Note: the PDK is modified. The flow below ran on IHP SG13G2 with a modified .lib file, in which the cells' delays, pin capacitances and power were randomly rescaled. The results are therefore not those of the original IHP SG13G2. The other PDK files (.lef, .gds, wire RC) are unchanged.

===== src/rtl/ssd1306_spi_if.sv =====
// CPU store-path bundle for the ssd1306_spi panel driver.
// master = CPU/bus side, slave = panel driver side.
interface ssd1306_spi_if;
   logic [31:0] data_in;
   logic        valid_comm;
   logic        valid_data;
   logic [31:0] data_address;
   logic [3:0]  Wmask;
   logic        busy;
   logic        done;

   modport master (
      output data_in, valid_comm, valid_data, data_address, Wmask,
      input  busy, done
   );

   modport slave (
      input  data_in, valid_comm, valid_data, data_address, Wmask,
      output busy, done
   );
endinterface


===== src/rtl/ssd1306_spi.sv =====
// Write-only SPI master (mode 0, MSB first) for an SSD1306 128x64 OLED.
// Serialises the byte-masked CPU store onto sck/sda with the matching d_c
// level, and sequences the panel hardware reset after system reset.
// Optional feature macro: OLED_INIT_EN -- when defined, the block sends the
// panel power-on command sequence on its own before entering IDLE.
//
// state      | meaning
// -----------+---------------------------------------------------------
// RESET_LOW  | res held low for RES_CYCLES cycles
// RESET_WAIT | res high, RES_CYCLES settle time before first access
// IDLE       | busy=0, waiting for a command or data store
// SHIFT      | ss_ low, shifting the latched bytes out
// INIT       | (OLED_INIT_EN only) shifting the built-in init sequence
module ssd1306_spi #(
   parameter int CLK_DIV    = 2,
   parameter int RES_CYCLES = 120
) (
   input  logic         clk,
   input  logic         rst,
   ssd1306_spi_if.slave bus,
   output logic         ss_,
   output logic         sck,
   output logic         sda,
   output logic         res,
   output logic         d_c
);

   localparam int DIV_W = (CLK_DIV > 1) ? $clog2(CLK_DIV) : 1;
   localparam int RES_W = (RES_CYCLES > 1) ? $clog2(RES_CYCLES) : 1;
   localparam logic [DIV_W-1:0] DIV_LOAD = DIV_W'(CLK_DIV - 1);
   localparam logic [RES_W-1:0] RES_LOAD = RES_W'(RES_CYCLES - 1);

`ifdef OLED_INIT_EN
   // display off, charge pump on, horizontal addressing, remap, display on
   localparam logic [63:0] INIT_SEQ = 64'hAE8D_1420_00A1_C8AF;

   typedef enum logic [2:0] {
      RESET_LOW, RESET_WAIT, IDLE, SHIFT, INIT
   } state_t;
`else
   typedef enum logic [2:0] {
      RESET_LOW, RESET_WAIT, IDLE, SHIFT
   } state_t;
`endif

   state_t           state_q, state_d;
   logic [RES_W-1:0] res_cnt_q, res_cnt_d;
   logic [DIV_W-1:0] div_cnt_q, div_cnt_d;
   logic             sck_q, sck_d;
   logic [6:0]       bits_q, bits_d;
   logic [63:0]      shift_q, shift_d;
   logic             dc_q, dc_d;
   logic             done_q, done_d;

   logic             cmd_accept;
   logic             data_accept;
   logic             shifting;
   logic [31:0]      pack_bytes;
   logic [2:0]       pack_n;

   // The bus address is already decoded into the two strobes.
   logic unused_addr;
   assign unused_addr = ^bus.data_address;

   // Compact the enabled bytes, lowest byte lane first, into the top of a word.
   always_comb begin
      pack_bytes = '0;
      pack_n     = '0;
      for (int i = 3; i >= 0; i--) begin
         if (bus.Wmask[i]) begin
            pack_bytes = {bus.data_in[8*i +: 8], pack_bytes[31:8]};
            pack_n     = pack_n + 3'd1;
         end
      end
   end

   // valid_comm wins outright: a command store with byte 0 disabled is not
   // reinterpreted as a data store even if valid_data is also high.
   assign cmd_accept  = bus.valid_comm && bus.Wmask[0];
   assign data_accept = !bus.valid_comm && bus.valid_data && (bus.Wmask != 4'b0000);

`ifdef OLED_INIT_EN
   assign shifting = (state_q == SHIFT) || (state_q == INIT);
`else
   assign shifting = (state_q == SHIFT);
`endif

   // Next-state, counter and shift-register update.
   always_comb begin
      state_d   = state_q;
      res_cnt_d = res_cnt_q;
      div_cnt_d = div_cnt_q;
      sck_d     = sck_q;
      bits_d    = bits_q;
      shift_d   = shift_q;
      dc_d      = dc_q;
      done_d    = 1'b0;

      case (state_q)
         RESET_LOW: begin
            if (res_cnt_q == '0) begin
               state_d   = RESET_WAIT;
               res_cnt_d = RES_LOAD;
            end else begin
               res_cnt_d = res_cnt_q - 1'b1;
            end
         end
         RESET_WAIT: begin
            if (res_cnt_q == '0) begin
`ifdef OLED_INIT_EN
               state_d   = INIT;
               shift_d   = INIT_SEQ;
               bits_d    = 7'd64;
               dc_d      = 1'b0;
               div_cnt_d = DIV_LOAD;
               sck_d     = 1'b0;
`else
               state_d   = IDLE;
`endif
            end else begin
               res_cnt_d = res_cnt_q - 1'b1;
            end
         end
         IDLE: begin
            if (cmd_accept) begin
               state_d   = SHIFT;
               shift_d   = {bus.data_in[7:0], 56'd0};
               bits_d    = 7'd8;
               dc_d      = 1'b0;
               div_cnt_d = DIV_LOAD;
               sck_d     = 1'b0;
            end else if (data_accept) begin
               state_d   = SHIFT;
               shift_d   = {pack_bytes, 32'd0};
               bits_d    = {1'b0, pack_n, 3'b000};
               dc_d      = 1'b1;
               div_cnt_d = DIV_LOAD;
               sck_d     = 1'b0;
            end
         end
         default: ;
      endcase

      // Each bit: CLK_DIV cycles low, then CLK_DIV cycles high; sda advances
      // only at the high-to-low transition so it is stable across the rise.
      if (shifting) begin
         if (div_cnt_q != '0) begin
            div_cnt_d = div_cnt_q - 1'b1;
         end else begin
            div_cnt_d = DIV_LOAD;
            if (!sck_q) begin
               sck_d = 1'b1;
            end else begin
               sck_d = 1'b0;
               if (bits_q == 7'd1) begin
                  state_d = IDLE;
                  done_d  = 1'b1;
               end else begin
                  bits_d  = bits_q - 7'd1;
                  shift_d = {shift_q[62:0], 1'b0};
               end
            end
         end
      end
   end

   // State register; reset aborts any transfer and restarts the panel reset.
   always_ff @(posedge clk) begin
      if (rst) begin
         state_q   <= RESET_LOW;
         res_cnt_q <= RES_LOAD;
         div_cnt_q <= '0;
         sck_q     <= 1'b0;
         bits_q    <= '0;
         shift_q   <= '0;
         dc_q      <= 1'b0;
         done_q    <= 1'b0;
      end else begin
         state_q   <= state_d;
         res_cnt_q <= res_cnt_d;
         div_cnt_q <= div_cnt_d;
         sck_q     <= sck_d;
         bits_q    <= bits_d;
         shift_q   <= shift_d;
         dc_q      <= dc_d;
         done_q    <= done_d;
      end
   end

   assign ss_      = !shifting;
   assign sck      = sck_q;
   assign sda      = shifting & shift_q[63];
   assign res      = (state_q != RESET_LOW);
   assign d_c      = dc_q;
   assign bus.busy = (state_q != IDLE);
   assign bus.done = done_q;

endmodule


===== src/flat_wrapper.sv =====
// flat-port wrapper written by rule: the top's interface ports become plain ports
module ssd1306_spi_flat 
#(
   parameter int CLK_DIV    = 2,
   parameter int RES_CYCLES = 120
)
  (clk, rst, ss_, sck, sda, res, d_c, bus_data_in, bus_valid_comm, bus_valid_data, bus_data_address, bus_Wmask, bus_busy, bus_done);
  ssd1306_spi_if bus_i ();
  input  logic clk;
  input  logic rst;
  output logic ss_;
  output logic sck;
  output logic sda;
  output logic res;
  output logic d_c;
  input wire logic [$bits(bus_i.data_in)-1:0] bus_data_in;
  input wire logic [$bits(bus_i.valid_comm)-1:0] bus_valid_comm;
  input wire logic [$bits(bus_i.valid_data)-1:0] bus_valid_data;
  input wire logic [$bits(bus_i.data_address)-1:0] bus_data_address;
  input wire logic [$bits(bus_i.Wmask)-1:0] bus_Wmask;
  output wire logic [$bits(bus_i.busy)-1:0] bus_busy;
  output wire logic [$bits(bus_i.done)-1:0] bus_done;
  assign bus_i.data_in = bus_data_in;
  assign bus_i.valid_comm = bus_valid_comm;
  assign bus_i.valid_data = bus_valid_data;
  assign bus_i.data_address = bus_data_address;
  assign bus_i.Wmask = bus_Wmask;
  assign bus_busy = bus_i.busy;
  assign bus_done = bus_i.done;
  ssd1306_spi #(.CLK_DIV(CLK_DIV), .RES_CYCLES(RES_CYCLES)) u_core (.clk(clk), .rst(rst), .bus(bus_i), .ss_(ss_), .sck(sck), .sda(sda), .res(res), .d_c(d_c));
endmodule

===== config.mk =====
export PLATFORM = ihp-sg13g2
export DESIGN_NAME = ssd1306_spi_flat
export DESIGN_NICKNAME = d
export VERILOG_FILES = /design/src/rtl/ssd1306_spi_if.sv /design/src/rtl/ssd1306_spi.sv /design/src/flat_wrapper.sv
export SDC_FILE = /design/constraint.sdc
export NUM_CORES = 1
export LEC_CHECK = 0
export BUFFER_PORTS_ARGS = -buffer_cell sg13g2_buf_2
export CAP_MARGIN = 20
export CORE_ASPECT_RATIO = 0.9
export CORE_MARGIN = 20
export CORE_UTILIZATION = 35
export CTS_CLUSTER_SIZE = 5
export DETAILED_ROUTE_END_ITERATION = 8
export LIB_FILES = /design/modified/sg13g2_stdcell_typ_1p20V_25C.lib
export SYNTH_ARGS = -nofsm -noshare
export SYNTH_HDL_FRONTEND = slang
export SYNTH_SLANG_ARGS = --single-unit

===== constraint.sdc =====
create_clock -name clk -period 2.2 [get_ports clk]
set_input_delay 0.44 -clock clk [delete_from_list [all_inputs] [get_ports clk]]
set_output_delay 0.44 -clock clk [all_outputs]
set_load 0.02 [all_outputs]

===== ihp-sg13g2_excerpts/config.mk =====
# Some lines of ihp-sg13g2/config.mk
# A value set with ?= is a default, which the design's own settings replace.
export DONT_USE_CELLS += \
sg13g2_lgcp_1 \
sg13g2_sighold \
sg13g2_slgcp_1 \
sg13g2_dfrbp_2
export IO_PLACER_V ?= Metal2
export IO_PLACER_H ?= Metal3
export CORE_MARGIN ?= 17.5
export PLACE_DENSITY ?= 0.65
export MIN_ROUTING_LAYER    ?= Metal2
export MAX_ROUTING_LAYER    ?= Metal5

===== ihp-sg13g2_excerpts/tech.lef =====
# Some lines of ihp-sg13g2/lef/sg13g2_tech.lef
LAYER Metal1
  TYPE ROUTING ;
  DIRECTION HORIZONTAL ;
  PITCH 0.42 ;
  WIDTH 0.16 ;
END Metal1
LAYER Metal2
  TYPE ROUTING ;
  DIRECTION VERTICAL ;
  PITCH 0.48 ;
  WIDTH 0.20 ;
END Metal2
LAYER Metal3
  TYPE ROUTING ;
  DIRECTION HORIZONTAL ;
  PITCH 0.42 ;
  WIDTH 0.20 ;
END Metal3
LAYER Metal4
  TYPE ROUTING ;
  DIRECTION VERTICAL ;
  PITCH 0.48 ;
  WIDTH 0.20 ;
END Metal4
LAYER Metal5
  TYPE ROUTING ;
  DIRECTION HORIZONTAL ;
  PITCH 0.42 ;
  WIDTH 0.20 ;
END Metal5
# Some lines of ihp-sg13g2/lef/sg13g2_stdcell.lef
SITE CoreSite
  CLASS CORE ;
  SIZE 0.48 BY 3.78 ;
END CoreSite

===== ihp-sg13g2_excerpts/setRC.tcl =====
# Some lines of ihp-sg13g2/setRC.tcl
# kohm/um and pF/um, for estimates until the routed wires are extracted.
set_layer_rc -layer Metal2 -resistance 2.53519E-03 -capacitance 1.69121E-04
set_layer_rc -layer Metal3 -resistance 1.54329E-03 -capacitance 1.82832E-04
set_layer_rc -layer Metal4 -resistance 6.31424E-04 -capacitance 1.66454E-04
set_layer_rc -layer Metal5 -resistance 6.84051E-04 -capacitance 8.57431E-05
set_wire_rc -signal -resistance 2.07259E-03 -capacitance 1.73072E-04
set_wire_rc -clock -resistance 2.48603E-03 -capacitance 1.44812E-04

===== ihp-sg13g2_excerpts/modified/cells.lib =====
/* modified .lib (not the original values) */
/* Excerpt of the modified library that the flow read. Cells: for some kinds of gate, the type with
   the most instances after synthesis of run 1. It also covers part of the worst setup path after
   layout of run 1. Some of that path's arcs have their delay table, with only the index points near
   the path's slews and loads. The other tables are samples, cut to their first index points.
   Everything else is left out. */
/* /design/modified/sg13g2_stdcell_typ_1p20V_25C.lib (modified) */
library (sg13g2_stdcell_typ_1p20V_25C) {
  delay_model : table_lookup;
  capacitive_load_unit (1,pf);
  leakage_power_unit : "1pW";
  time_unit : "1ns";
  voltage_unit : "1V";
  nom_voltage : 1.2;
  power_lut_template (POWER_7x7ds1) {
    variable_1 : input_transition_time;
    variable_2 : total_output_net_capacitance;
  }
  lu_table_template (TIMING_DELAY_7x7ds1) {
    variable_1 : input_net_transition;
    variable_2 : total_output_net_capacitance;
  }
  power_lut_template (passive_POWER_7x1ds1) {
    variable_1 : input_transition_time;
  }
  cell (sg13g2_a21oi_1) {
    area : 9.072;
    pin (Y) {
      direction : "output";
      function : "!((A1*A2)+B1)";
      timing () {
        related_pin : "A1";
        timing_sense : negative_unate;
        timing_type : combinational;
        cell_rise (TIMING_DELAY_7x7ds1) {
          index_1 ("0.0186, 0.0966, 0.174");
          index_2 ("0.001, 0.0234");
          values ( \
            "0.0478484, 0.182277", \
            "0.0741008, 0.215385", \
            "0.0884713, 0.243221" \
          );
        }
      }
    }
    pin (A1) {
      direction : "input";
      capacitance : 0.00259197;
      rise_capacitance : 0.00256789;
      fall_capacitance : 0.00261605;
    }
    pin (A2) {
      direction : "input";
      capacitance : 0.00262256;
      rise_capacitance : 0.00266241;
      fall_capacitance : 0.00258272;
    }
    pin (B1) {
      direction : "input";
      capacitance : 0.00247533;
      rise_capacitance : 0.00253597;
      fall_capacitance : 0.0024147;
    }
  }
  cell (sg13g2_a22oi_1) {
    area : 10.8486;
    cell_leakage_power : 120.813;
    pin (Y) {
      direction : "output";
      function : "!((A1*A2)+(B1*B2))";
      internal_power () {
        related_pin : "B2";
        rise_power (POWER_7x7ds1) {
          index_1 ("0.0186, 0.0966, 0.174");
          index_2 ("0.001, 0.0234, 0.039");
          values ( \
            "0.00216907, 0.00237389, 0.002364", \
            "0.0019471, 0.00218435, 0.00223499", \
            "0.00199103, 0.00216808, 0.00216093" \
          );
        }
      }
    }
    pin (A1) {
      direction : "input";
      capacitance : 0.0026691;
      rise_capacitance : 0.00264929;
      fall_capacitance : 0.00268892;
    }
    pin (A2) {
      direction : "input";
      capacitance : 0.00266229;
      rise_capacitance : 0.00270647;
      fall_capacitance : 0.00261812;
    }
    pin (B1) {
      direction : "input";
      capacitance : 0.00261257;
      rise_capacitance : 0.00273054;
      fall_capacitance : 0.0024946;
    }
    pin (B2) {
      direction : "input";
      capacitance : 0.00259324;
      rise_capacitance : 0.00264776;
      fall_capacitance : 0.00253872;
    }
  }
  cell (sg13g2_and2_1) {
    area : 9.072;
    cell_leakage_power : 89.4465;
    pin (X) {
      direction : "output";
      function : "(A*B)";
      timing () {
        related_pin : "A";
        timing_sense : positive_unate;
        timing_type : combinational;
        cell_rise (TIMING_DELAY_7x7ds1) {
          index_1 ("0.0186, 0.0966, 0.174");
          index_2 ("0.001, 0.0234, 0.039");
          values ( \
            "0.0609937, 0.124275, 0.164482", \
            "0.0906082, 0.154785, 0.194922", \
            "0.110042, 0.174979, 0.215324" \
          );
        }
      }
    }
    pin (A) {
      direction : "input";
      capacitance : 0.00249171;
      rise_capacitance : 0.00249348;
      fall_capacitance : 0.00248993;
    }
    pin (B) {
      direction : "input";
      capacitance : 0.0024854;
      rise_capacitance : 0.00253771;
      fall_capacitance : 0.00243309;
    }
  }
  cell (sg13g2_buf_1) {
    area : 7.2576;
    cell_leakage_power : 50.7458;
    pin (X) {
      direction : "output";
      function : "A";
      timing () {
        related_pin : "A";
        timing_sense : positive_unate;
        timing_type : combinational;
        cell_rise (TIMING_DELAY_7x7ds1) {
          index_1 ("0.0966, 0.174");
          index_2 ("0.001, 0.0234, 0.039, 0.0648");
          values ( \
            "0.0887825, 0.159674, 0.206376, 0.283218", \
            "0.111053, 0.182734, 0.229347, 0.306319" \
          );
        }
      }
    }
    pin (A) {
      direction : "input";
      capacitance : 0.00158437;
      rise_capacitance : 0.00160491;
      fall_capacitance : 0.00156383;
    }
  }
  cell (sg13g2_dfrbpq_1) {
    area : 48.9888;
    cell_leakage_power : 239.943;
    pin (Q) {
      direction : "output";
      function : "IQ";
      timing () {
        related_pin : "CLK";
        timing_sense : non_unate;
        timing_type : rising_edge;
        cell_rise (TIMING_DELAY_7x7ds1) {
          index_1 ("0.0186, 0.0966");
          index_2 ("0.0234, 0.039, 0.0648");
          values ( \
            "0.276945, 0.33109, 0.420928", \
            "0.324627, 0.378918, 0.468307" \
          );
        }
      }
    }
    pin (CLK) {
      direction : "input";
      capacitance : 0.0025758;
      rise_capacitance : 0.0027615;
      fall_capacitance : 0.00235916;
      internal_power () {
        rise_power (passive_POWER_7x1ds1) {
          index_1 ("0.0186, 0.0966");
          values ( \
            "0.00817463, 0.00788877" \
          );
        }
      }
    }
    pin (D) {
      direction : "input";
      capacitance : 0.00132025;
      rise_capacitance : 0.00131086;
      fall_capacitance : 0.00132964;
    }
    pin (RESET_B) {
      direction : "input";
      capacitance : 0.00473059;
      rise_capacitance : 0.00473983;
      fall_capacitance : 0.00472289;
    }
    ff (IQ,IQN) {
      clear : "RESET_B'";
      clocked_on : "CLK";
      next_state : "D";
    }
  }
  cell (sg13g2_inv_1) {
    area : 5.4432;
    cell_leakage_power : 32.7617;
    pin (Y) {
      direction : "output";
      function : "!(A)";
      timing () {
        related_pin : "A";
        timing_sense : negative_unate;
        timing_type : combinational;
        cell_rise (TIMING_DELAY_7x7ds1) {
          index_1 ("0.0186, 0.0966");
          index_2 ("0.001, 0.0234");
          values ( \
            "0.0211816, 0.0874438", \
            "0.0410284, 0.1312" \
          );
        }
      }
    }
    pin (A) {
      direction : "input";
      capacitance : 0.00220794;
      rise_capacitance : 0.00224778;
      fall_capacitance : 0.0021681;
    }
  }
  cell (sg13g2_mux2_1) {
    area : 18.144;
    cell_leakage_power : 169.974;
    pin (X) {
      direction : "output";
      function : "(!S*A0)+(S*A1)";
      timing () {
        related_pin : "A0";
        timing_sense : positive_unate;
        timing_type : combinational;
        cell_rise (TIMING_DELAY_7x7ds1) {
          index_1 ("0.0186, 0.0966");
          index_2 ("0.001, 0.0234");
          values ( \
            "0.0606548, 0.114873", \
            "0.08792, 0.142394" \
          );
        }
      }
    }
    pin (A0) {
      direction : "input";
      capacitance : 0.00197419;
      rise_capacitance : 0.00200434;
      fall_capacitance : 0.00194404;
    }
    pin (A1) {
      direction : "input";
      capacitance : 0.00204807;
      rise_capacitance : 0.0020781;
      fall_capacitance : 0.00201805;
    }
    pin (S) {
      direction : "input";
      capacitance : 0.00358572;
      rise_capacitance : 0.00361858;
      fall_capacitance : 0.00355286;
    }
  }
  cell (sg13g2_nand2_1) {
    area : 7.2576;
    cell_leakage_power : 66.6214;
    pin (Y) {
      direction : "output";
      function : "!(A*B)";
    }
    pin (A) {
      direction : "input";
      capacitance : 0.00279935;
      rise_capacitance : 0.00283981;
      fall_capacitance : 0.00275889;
    }
    pin (B) {
      direction : "input";
      capacitance : 0.00288878;
      rise_capacitance : 0.00300315;
      fall_capacitance : 0.00277439;
    }
  }
  cell (sg13g2_nand3b_1) {
    area : 12.7008;
    pin (Y) {
      direction : "output";
      function : "!(!A_N*B*C)";
      timing () {
        related_pin : "C";
        timing_sense : negative_unate;
        timing_type : combinational;
        cell_fall (TIMING_DELAY_7x7ds1) {
          index_1 ("0.174, 0.3294, 0.6408");
          index_2 ("0.001, 0.0234");
          values ( \
            "0.0978528, 0.242907", \
            "0.120242, 0.28596", \
            "0.149806, 0.357555" \
          );
        }
      }
    }
    pin (A_N) {
      direction : "input";
      capacitance : 0.00215588;
      rise_capacitance : 0.00218494;
      fall_capacitance : 0.00212681;
    }
    pin (B) {
      direction : "input";
      capacitance : 0.0028839;
      rise_capacitance : 0.00298643;
      fall_capacitance : 0.00278136;
    }
    pin (C) {
      direction : "input";
      capacitance : 0.00290014;
      rise_capacitance : 0.00301782;
      fall_capacitance : 0.00278247;
    }
  }
  cell (sg13g2_nor2_1) {
    area : 7.2576;
    cell_leakage_power : 65.5096;
    pin (Y) {
      direction : "output";
      function : "!(A+B)";
      internal_power () {
        related_pin : "B";
        rise_power (POWER_7x7ds1) {
          index_1 ("0.0186, 0.0966, 0.174");
          index_2 ("0.001, 0.0234");
          values ( \
            "0.00154586, 0.001835", \
            "0.00148813, 0.00165971", \
            "0.00159477, 0.0016444" \
          );
        }
      }
    }
    pin (A) {
      direction : "input";
      capacitance : 0.00285824;
      rise_capacitance : 0.00283145;
      fall_capacitance : 0.00288503;
    }
    pin (B) {
      direction : "input";
      capacitance : 0.00274392;
      rise_capacitance : 0.0028132;
      fall_capacitance : 0.00267462;
    }
  }
  cell (sg13g2_nor2_2) {
    area : 10.8864;
    pin (Y) {
      direction : "output";
      function : "!(A+B)";
      timing () {
        related_pin : "A";
        timing_sense : negative_unate;
        timing_type : combinational;
        cell_rise (TIMING_DELAY_7x7ds1) {
          index_1 ("0.0186, 0.0966, 0.174");
          index_2 ("0.0234, 0.039, 0.0648");
          values ( \
            "0.0881485, 0.125795, 0.18778", \
            "0.113625, 0.151932, 0.214269", \
            "0.133406, 0.173947, 0.237524" \
          );
        }
      }
    }
    pin (A) {
      direction : "input";
      capacitance : 0.00545512;
      rise_capacitance : 0.00541214;
      fall_capacitance : 0.0054981;
    }
    pin (B) {
      direction : "input";
      capacitance : 0.00526806;
      rise_capacitance : 0.00540605;
      fall_capacitance : 0.00513006;
    }
  }
  cell (sg13g2_o21ai_1) {
    area : 9.072;
    cell_leakage_power : 107.644;
    pin (Y) {
      direction : "output";
      function : "!((A1+A2)*B1)";
      timing () {
        related_pin : "A1";
        timing_sense : negative_unate;
        timing_type : combinational;
        cell_rise (TIMING_DELAY_7x7ds1) {
          index_1 ("0.0186, 0.0966");
          index_2 ("0.001, 0.0234");
          values ( \
            "0.0668415, 0.223627", \
            "0.0953483, 0.256032" \
          );
        }
      }
    }
    pin (A1) {
      direction : "input";
      capacitance : 0.00256238;
      rise_capacitance : 0.00263278;
      fall_capacitance : 0.00249198;
    }
    pin (A2) {
      direction : "input";
      capacitance : 0.00253886;
      rise_capacitance : 0.00268093;
      fall_capacitance : 0.00239678;
    }
    pin (B1) {
      direction : "input";
      capacitance : 0.00243932;
      rise_capacitance : 0.00250771;
      fall_capacitance : 0.00237093;
    }
  }
  cell (sg13g2_or2_1) {
    area : 9.072;
    pin (X) {
      direction : "output";
      function : "(A+B)";
      timing () {
        related_pin : "B";
        timing_sense : positive_unate;
        timing_type : combinational;
        cell_fall (TIMING_DELAY_7x7ds1) {
          index_1 ("0.174, 0.3294");
          index_2 ("0.001, 0.0234, 0.039");
          values ( \
            "0.142051, 0.209882, 0.24666", \
            "0.175449, 0.246329, 0.28333" \
          );
        }
      }
    }
    pin (A) {
      direction : "input";
      capacitance : 0.00232062;
      rise_capacitance : 0.00231174;
      fall_capacitance : 0.0023295;
    }
    pin (B) {
      direction : "input";
      capacitance : 0.00215929;
      rise_capacitance : 0.00220802;
      fall_capacitance : 0.00211055;
    }
  }
  cell (sg13g2_or4_1) {
    area : 14.5152;
    cell_leakage_power : 53.3669;
    pin (X) {
      direction : "output";
      function : "(A+B+C+D)";
    }
    pin (A) {
      direction : "input";
      capacitance : 0.00243258;
      rise_capacitance : 0.00244496;
      fall_capacitance : 0.0024202;
    }
    pin (B) {
      direction : "input";
      capacitance : 0.00234732;
      rise_capacitance : 0.00238032;
      fall_capacitance : 0.00231434;
    }
    pin (C) {
      direction : "input";
      capacitance : 0.00231653;
      rise_capacitance : 0.00236445;
      fall_capacitance : 0.00226861;
    }
    pin (D) {
      direction : "input";
      capacitance : 0.00223935;
      rise_capacitance : 0.00233738;
      fall_capacitance : 0.00214133;
    }
  }
  cell (sg13g2_tiehi) {
    area : 7.2576;
    cell_leakage_power : 27.8717;
    pin (L_HI) {
      direction : "output";
      function : "1";
    }
  }
  cell (sg13g2_xnor2_1) {
    area : 14.5152;
    cell_leakage_power : 155.814;
    pin (Y) {
      direction : "output";
      function : "!(A^B)";
      timing () {
        related_pin : "A";
        timing_sense : non_unate;
        timing_type : combinational;
        cell_rise (TIMING_DELAY_7x7ds1) {
          index_1 ("0.0186, 0.0966");
          index_2 ("0.001, 0.0234, 0.039");
          values ( \
            "0.0549401, 0.188279, 0.27911", \
            "0.0827572, 0.220769, 0.311968" \
          );
        }
      }
    }
    pin (A) {
      direction : "input";
      capacitance : 0.00416012;
      rise_capacitance : 0.00418469;
      fall_capacitance : 0.00413556;
    }
    pin (B) {
      direction : "input";
      capacitance : 0.00376535;
      rise_capacitance : 0.00378111;
      fall_capacitance : 0.00374959;
    }
  }
}

The following results are with the modified .lib, not the original.
# The excerpt's cells in the synthesized netlist of run 1
# synth_cell_usage
lib_cell	n	area_um2
dfrbpq_1	84	4115.1
a22oi_1	69	748.6
nor2_1	55	399.2
nand2_1	43	312.1
a21oi_1	36	326.6
o21ai_1	32	290.3
buf_1	24	174.2
inv_1	21	114.3
and2_1	20	181.4
nand3b_1	14	177.8
xnor2_1	7	101.6
or4_1	6	87.1
or2_1	5	45.4
mux2_1	3	54.4
nor2_2	2	21.8
tiehi	1	7.3
other types (19)	156	1828.9
total	578	8985.9

# Worst setup path after layout of run 1, arc by arc
# Extracted parasitics: loads include the wires, and delays are computed at the effective capacitance, not at the whole load.
# layout_path_start
path_type	reg2reg
launch_clk_at_ns	0.2657
# layout_arcs
lib_cell	arc	edge_in_out	wire_delay_in_ns	input_slew_ns	output_load_pF	cell_delay_ns
dfrbpq_1	CLK->Q	rise->rise	0.0000	0.0284	0.0360	0.3266
nand3b_1	C->Y	rise->fall	0.0002	0.1890	0.0192	0.2190
or2_1	B->X	fall->fall	0.0002	0.1813	0.0356	0.2399
nor2_2	A->Y	fall->rise	0.0010	0.1241	0.0396	0.1609
buf_1	A->X	rise->rise	0.0010	0.1489	0.0267	0.1848
buf_1	A->X	rise->rise	0.0005	0.1233	0.0351	0.2024
a22oi_1	A2->Y	rise->fall	0.0006	0.1593	0.0047	0.1160
a21oi_1	A1->Y	fall->rise	0.0000	0.0694	0.0047	0.0878
# layout_capture
arrival_ns	1.8065
required_ns	2.3060
setup_slack_ns	0.4995

The following results are with the modified .lib, not the original.
==> results of run 1 <==
registers in the layout (all words and copies together), names as in the netlist:
name / cells
u_core.state_q: 2
u_core.d_c: 1
u_core.shift_q: 64
u_core.bits_q: 7
u_core.bus.done: 1
u_core.sck: 1
u_core.div_cnt_q: 1
u_core.res_cnt_q: 7
routing by layer:
layer	up-vias	track usage
Metal4	0	0.00203
Metal3	104	0.0975
Metal1	2349	-
Metal5	-	0
Metal2	2051	0.160
worst min-delay path by stage:
| stage | startpoint | depth (start not counted) | endpoint | slack [ps] |
|---|---|---|---|---|
| 5_1_grt | u_core.shift_q[0] | 2 | u_core.shift_q[0] | 350 |
| 3_5_place_dp | u_core.shift_q[0] | 2 | u_core.shift_q[0] | 320 |
| 4_1_cts | u_core.shift_q[0] | 2 | u_core.shift_q[0] | 330 |
| 3_3_place_gp | u_core.shift_q[0] | 2 | u_core.shift_q[0] | 310 |
| 2_1_floorplan | u_core.shift_q[0] | 2 | u_core.shift_q[0] | 300 |
| 6_report | u_core.shift_q[0] | 2 | u_core.shift_q[0] | 320 |
placed cells by master, fill, tap and decap left out, types with 2 or more instances in the layout:
master / instances
dfrbpq_1: 84
tiehi: 84
a22oi_1: 69
buf_1: 67
nor2_1: 55
buf_2: 49
nand2_1: 43
a21oi_1: 36
o21ai_1: 32
nand2b_1: 24
inv_1: 21
nand3_1: 21
and2_1: 20
nor3_1: 18
a221oi_1: 16
buf_16: 16
nand3b_1: 14
buf_4: 12
nor2b_1: 9
nor4_1: 7
xnor2_1: 7
or4_1: 6
a21o_1: 6
or2_1: 5
or3_1: 5
and3_1: 4
nand4_1: 3
mux2_1: 3
nor2_2: 2
xor2_1: 2
power by group through the flow:
stage / registers [mW] / clock network [mW] / logic [mW]
5_1_grt: 1.53 / 1.74 / 0.189
2_1_floorplan: 1.54 / 0 / 0.101
4_1_cts: 1.53 / 1.68 / 0.162
6_report: 1.53 / 1.65 / 0.168
3_5_place_dp: 1.54 / 0 / 0.162
3_3_place_gp: 1.54 / 0 / 0.158
worst register-to-register path, stage delays in order (launching register included):
cell and delay (ps):
dfrbpq_1 330, nand3b_1 220, or2_1 240, nor2_2 160, buf_1 190, buf_1 200, a22oi_1 120, a21oi_1 90
through the flow:
| stage | total power, mW | util | area, um2 |
|---|---|---|---|
| 2_1_floorplan | 1.64 | - | 9590 |
| 3_3_place_gp | 1.70 | 0.394 | 9780 |
| 3_5_place_dp | 1.70 | 0.394 | 9780 |
| 4_1_cts | 3.37 | 0.431 | 10700 |
| 5_1_grt | 3.46 | 0.431 | 10700 |
| 6_report | 3.34 | 0.431 | 10700 |
area by class of cell:
| cell class | count | area (um2) | share of cell area |
|---|---|---|---|
| Clock buffer | 29 | 924 | 0.0863 |
| Inverter | 22 | 122 | 0.0114 |
| Multi-Input combinational cell | 410 | 4000 | 0.374 |
| Timing Repair Buffer | 116 | 931 | 0.0869 |
| Sequential cell | 84 | 4120 | 0.384 |
| Tie cell | 84 | 610 | 0.0569 |
logic make-up (layout without fill, tap and decap cells):
family,after synthesis,after routing
buf+inv,83,167
compound gates,160,160
flops,84,84
simple gates,238,238
mux,3,3
xor+xnor,9,9
other cells,1,84
==> reports/qor.yml, run 1 <==
status:
  outcome: "finished, violations left"
  violations: "max-fanout violations"
routing:
  drt_first_pass_iters: 4
  drc: 0
  antenna_left: 0
  wl_metal2_um: 9630
  via_per_inst: 6.05
  avgRoutedWirePerCell_um: 24.4
  wl_metal3_um: 7970
  route.vias.total: 4504
  routed.top_layer: "Metal4"
  initialDrtViolationCount: 236
  routed_wl_um: 18200
  routed-wl-metal4_um: 580
clocking:
  ctsHtreeMaxLevel: 4
  cts_num_sinks: 84
  clk_path_buf_depth: 2
  clock_latency_ps: 270
  cts_tree: "built"
  clk_pin_slew_ps: 30
  cts_resized: 0
  cts_hold_buf: 0
  cts-buffers-inserted: 17
  cts_root_buffer: "buf_8"
  cts_setup_buffers: 0
timing:
  drv_slew: 0
  setup_viol: 0
  skew_ps: 9.11
  finalHoldViolations: 0
  slew_headroom: 0.871
  fin_crit_sh: 0.773
  final.setup.worst_slack_ps: 499
  drv_fanout: 1
  rsz0062_at_grt: "no"
  min_period_ps: 1700
  tns_ps: 0
  fmax_mhz: 588
  tightest_slew_ps: 324
  timing.hold.ws_ps: 325
synthesis:
  netlist_instances: 578
  synth-seq-cells: 84
  postSynthAreaPerCell_um2: 15.6
  synth_warnings: 1
  syn_area_um2: 8990
  synth_compound_area_frac: 0.188
  ys_types: 35
  yosysTopAreaCell: "dfrbpq_1"
  synth_flop_cell: "dfrbpq_1"
  synthTopCellsByArea: "dfrbpq_1, a22oi_1, nor2_1"
  synth_comb_area_leader: "simple AND/OR/NAND/NOR gates"
  synthTopCellsByCount: "dfrbpq_1, a22oi_1, nor2_1"
  synth.mux.area_fraction: 0.00606
  yosysMostFrequentCell: "dfrbpq_1"
  synth_xor_area_frac: 0.0145
  synth-simple-area-share: 0.237
  ys_seq_area_frac: 0.458
  synth_top_area_share: 0.458
layout:
  antennaDiodeCount: 0
  final_cells: 745
  nets: 807
  area_growth_pct: 19.1
  fillCellCount: 1555
  drive_gt1_frac: 0.111
critical_path:
  path_delay_family: "simple AND/OR/NAND/NOR gates"
  cp.depth: 7
  worstReg2RegStart: "u_core.state_q[0]"
  crit_end: "u_core.shift_q[39]"
  rr_worst_depth: 7
  critPathKind: "reg2reg"
  cpMaxStageDelayCell: "dfrbpq_1"
  startpoint: "u_core.state_q[0]"
  worstPathRequired_ps: 2310
  slowest_delay_ps: 330
  arrival_ps: 1810
  r2r_slack_ps: 500
  rr_endpoint: "u_core.shift_q[39]"
  critical_path_buf_inv_count: 2
  cp-start-kind: "register"
  crit_fanout: 8
  crit_chain: "nand3b_1, or2_1, nor2_2, buf_1, buf_1, a22oi_1, a21oi_1"
  path_common_cell: "buf_1"
  endpoint_kind: "register"
die:
  initial_core_util: 0.362
  io_pins: 79
  chipHeight_um: 192
  core-area_um2: 24800
  tap-cell-count: 0
  die-area_um2: 40100
  die_w_um: 209
  core.rowCount: 39
placed_design:
  dp.cells: 716
  dp_slack_ps: 368
  dpl.hpwl_um: 14300
  gp_congestion: 0.535
  portBuffers: 46
power_and_ir_drop:
  p_int_mw: 2.78
  power_frac_clock: 0.493
  seqPwrFrac: 0.457
  netSwitchingFraction: 0.168
  p_comb_frac: 0.050
  ir_worst_vdd_uv: 9130
  power_leakage_nw: 461
  power.density_nw_per_um2: 312
  power_switching_mw: 0.562
flow_run:
  maxCapViolations: 0
worst_hold_path:
  hold_path.class: "reg2reg"
global_routing:
  antenna_found_initial: 0
  grt_pass1_wl_um: 29400
  grt-ovfl-total: 0
  grt_max_degree: 17
  grt_pass1_vias: 4638
  grt_use_total: 0.0628
Note: power is estimated with default switching activity, not from simulation.
==> run 2: changes to the inputs <==
==> constraint.sdc (replaced) <==
create_clock -name clk -period 1.7 [get_ports clk]
set_input_delay 0.34 -clock clk [delete_from_list [all_inputs] [get_ports clk]]
set_output_delay 0.34 -clock clk [all_outputs]
set_load 0.02 [all_outputs]
The following results are with the modified .lib, not the original.
==> run 2 against run 1 <==
Combinational power up 30%. First-iteration DRC count up 0.85%. Via count up 0.75%. Global-route usage down 0.19 points. Core utilization up 0.13 points. Critical path type unchanged. Sequential power up 29%. The flow still finishes with violations (max-fanout violations). Routed wire length down 1.7%. Total power up 29%. Maximum frequency up 17%.
==> reports/qor.yml, run 2 (synthesis gave the netlist of run 1 again) <==
status:
  outcome: "finished, violations left"
  violations: "max-fanout violations"
die:
  chipHeight_um: 192  # unchanged
  die-area_um2: 40100  # unchanged
  initial_core_util: 0.362  # unchanged
  core.rowCount: 39  # unchanged
  die_w_um: 209  # unchanged
  tap-cell-count: 0  # unchanged
  io_pins: 79  # unchanged
  core-area_um2: 24800  # unchanged
timing:
  rsz0062_at_grt: "no"
  slew_headroom: 0.879  # +0.00808
  final.setup.worst_slack_ps: 243  # -256 ps
  fin_crit_sh: 0.857  # +0.0838
  fmax_mhz: 687  # +17%
  min_period_ps: 1460  # -244 ps
  setup_viol: 0  # unchanged
  tns_ps: 0  # unchanged
  skew_ps: 6.82  # -2.29 ps
  drv_slew: 0  # unchanged
  drv_fanout: 1  # unchanged
  tightest_slew_ps: 304  # -20.3 ps
  finalHoldViolations: 0  # unchanged
  timing.hold.ws_ps: 302  # -22.9 ps
clocking:
  clk_pin_slew_ps: 30  # about the same
  cts_hold_buf: 0  # unchanged
  cts_tree: "built"
  ctsHtreeMaxLevel: 4  # unchanged
  clk_path_buf_depth: 2  # unchanged
  cts_setup_buffers: 0  # unchanged
  cts_num_sinks: 84  # unchanged
  clock_latency_ps: 270  # about the same
  cts_root_buffer: "buf_8"
  cts-buffers-inserted: 17  # unchanged
  cts_resized: 0  # unchanged
global_routing:
  antenna_found_initial: 0  # unchanged
  grt_pass1_wl_um: 28300  # -3.6%
  grt_max_degree: 17  # unchanged
  grt-ovfl-total: 0  # unchanged
  grt_use_total: 0.0609  # -0.00189
  grt_pass1_vias: 4568  # -1.5%
routing:
  drc: 0  # unchanged
  route.vias.total: 4538  # +0.75%
  via_per_inst: 6.06  # +0.22%
  drt_first_pass_iters: 4  # unchanged
  antenna_left: 0  # unchanged
  avgRoutedWirePerCell_um: 23.9  # -2.2%
  initialDrtViolationCount: 238  # +0.85%
  routed_wl_um: 17900  # -1.7%
power_and_ir_drop:
  power.density_nw_per_um2: 401  # +28%
  ir_worst_vdd_uv: 9500  # +4.1%
  totalPowerFinal_mw: 4.30  # +29%
  power_leakage_nw: 461  # about the same
placed_design:
  dp.cells: 720  # +0.56%
  placed_area_um2: 9810  # +0.33%
  dpl.hpwl_um: 14300  # -0.41%
  gp_congestion: 0.527  # -1.6%
  portBuffers: 46  # unchanged
  dp_slack_ps: 13.6  # -354 ps
layout:
  nets: 811  # +0.50%
  antennaDiodeCount: 0  # unchanged
  final_area_um2: 10700  # +0.30%
  final_cells: 749  # +0.54%
  largest_reg_flops: 64  # unchanged
  area_growth_pct: 19.5
  final_util: 0.432  # +0.00131
  mostFrequentLayoutCells: "dfrbpq_1, tiehi, a22oi_1, buf_1, nor2_1"
  drive_gt1_frac: 0.113  # +0.00208
  fillCellCount: 1538  # -1.1%
  largestRegisters: "u_core.shift_q: 64 flops, u_core.bits_q: 7 flops, u_core.res_cnt_q: 7 flops"
  largest_register: "u_core.shift_q"
critical_path:
  worstPathRequired_ps: 1800  # -510 ps
  endpoint_kind: "register"
  arrival_ps: 1560  # -250 ps
  critPathKind: "reg2reg"
  crit_chain: "nand3b_1, or2_1, nor2_2, buf_2, buf_1, a22oi_1, o21ai_1"
  cpMaxStageDelayCell: "dfrbpq_1"
  r2r_slack_ps: 240  # -260 ps
  crit_fanout: 8  # unchanged
  slowest_delay_ps: 280  # -50 ps
  cp-start-kind: "register"
worst_hold_path:
  hold_path.class: "in2reg"
flow_run:
  maxCapViolations: 0  # unchanged
run 2: cell types whose count changed in the layout (fill, tap and decap cells not counted):
cell / previous run / this run
buf_1: 67 / 69
buf_2: 49 / 51
run 2: layout make-up:
cell class | count | area, um2 | share of cell area
Tie cell | 84 | 610 | 0.0568
Clock buffer | 29 | 924 | 0.0860
Sequential cell | 84 | 4120 | 0.383
Timing Repair Buffer | 120 | 963 | 0.0897
Multi-Input combinational cell | 410 | 4000 | 0.373
Inverter | 22 | 122 | 0.0113
run 2: final timing paths:
kind | cells past startpoint | to | from
max | 7 | u_core.shift_q[46] | u_core.state_q[1]
min | 3 | u_core.shift_q[39] | bus_data_in[31]
max reg2reg | 7 | u_core.shift_q[46] | u_core.state_q[1]
min reg2reg | 2 | u_core.shift_q[0] | u_core.shift_q[0]
run 2: report_power, final:
group          switching (mW)  internal [mW]
Combinational           0.148         0.0709
Clock                   0.557           1.55
Sequential            0.00367           1.97
run 2: worst max-delay path, delay by kind of cell, from the launching register on:
family	cells	cell delay (ps)
AO/OA/AOI/OAI	2	190
buffers and inverters	2	330
flip-flops	1	280
AND/OR/NAND/NOR	3	490
run 2: routing by layer:
layer | wire length (um) | vias to the layer above | GRT usage
Metal1 | - | 2359 | -
Metal2 | 9300 | 2059 | 0.156
Metal3 | 7920 | 118 | 0.0950
Metal4 | 649 | 2 | 0
Metal5 | 5 | - | 0
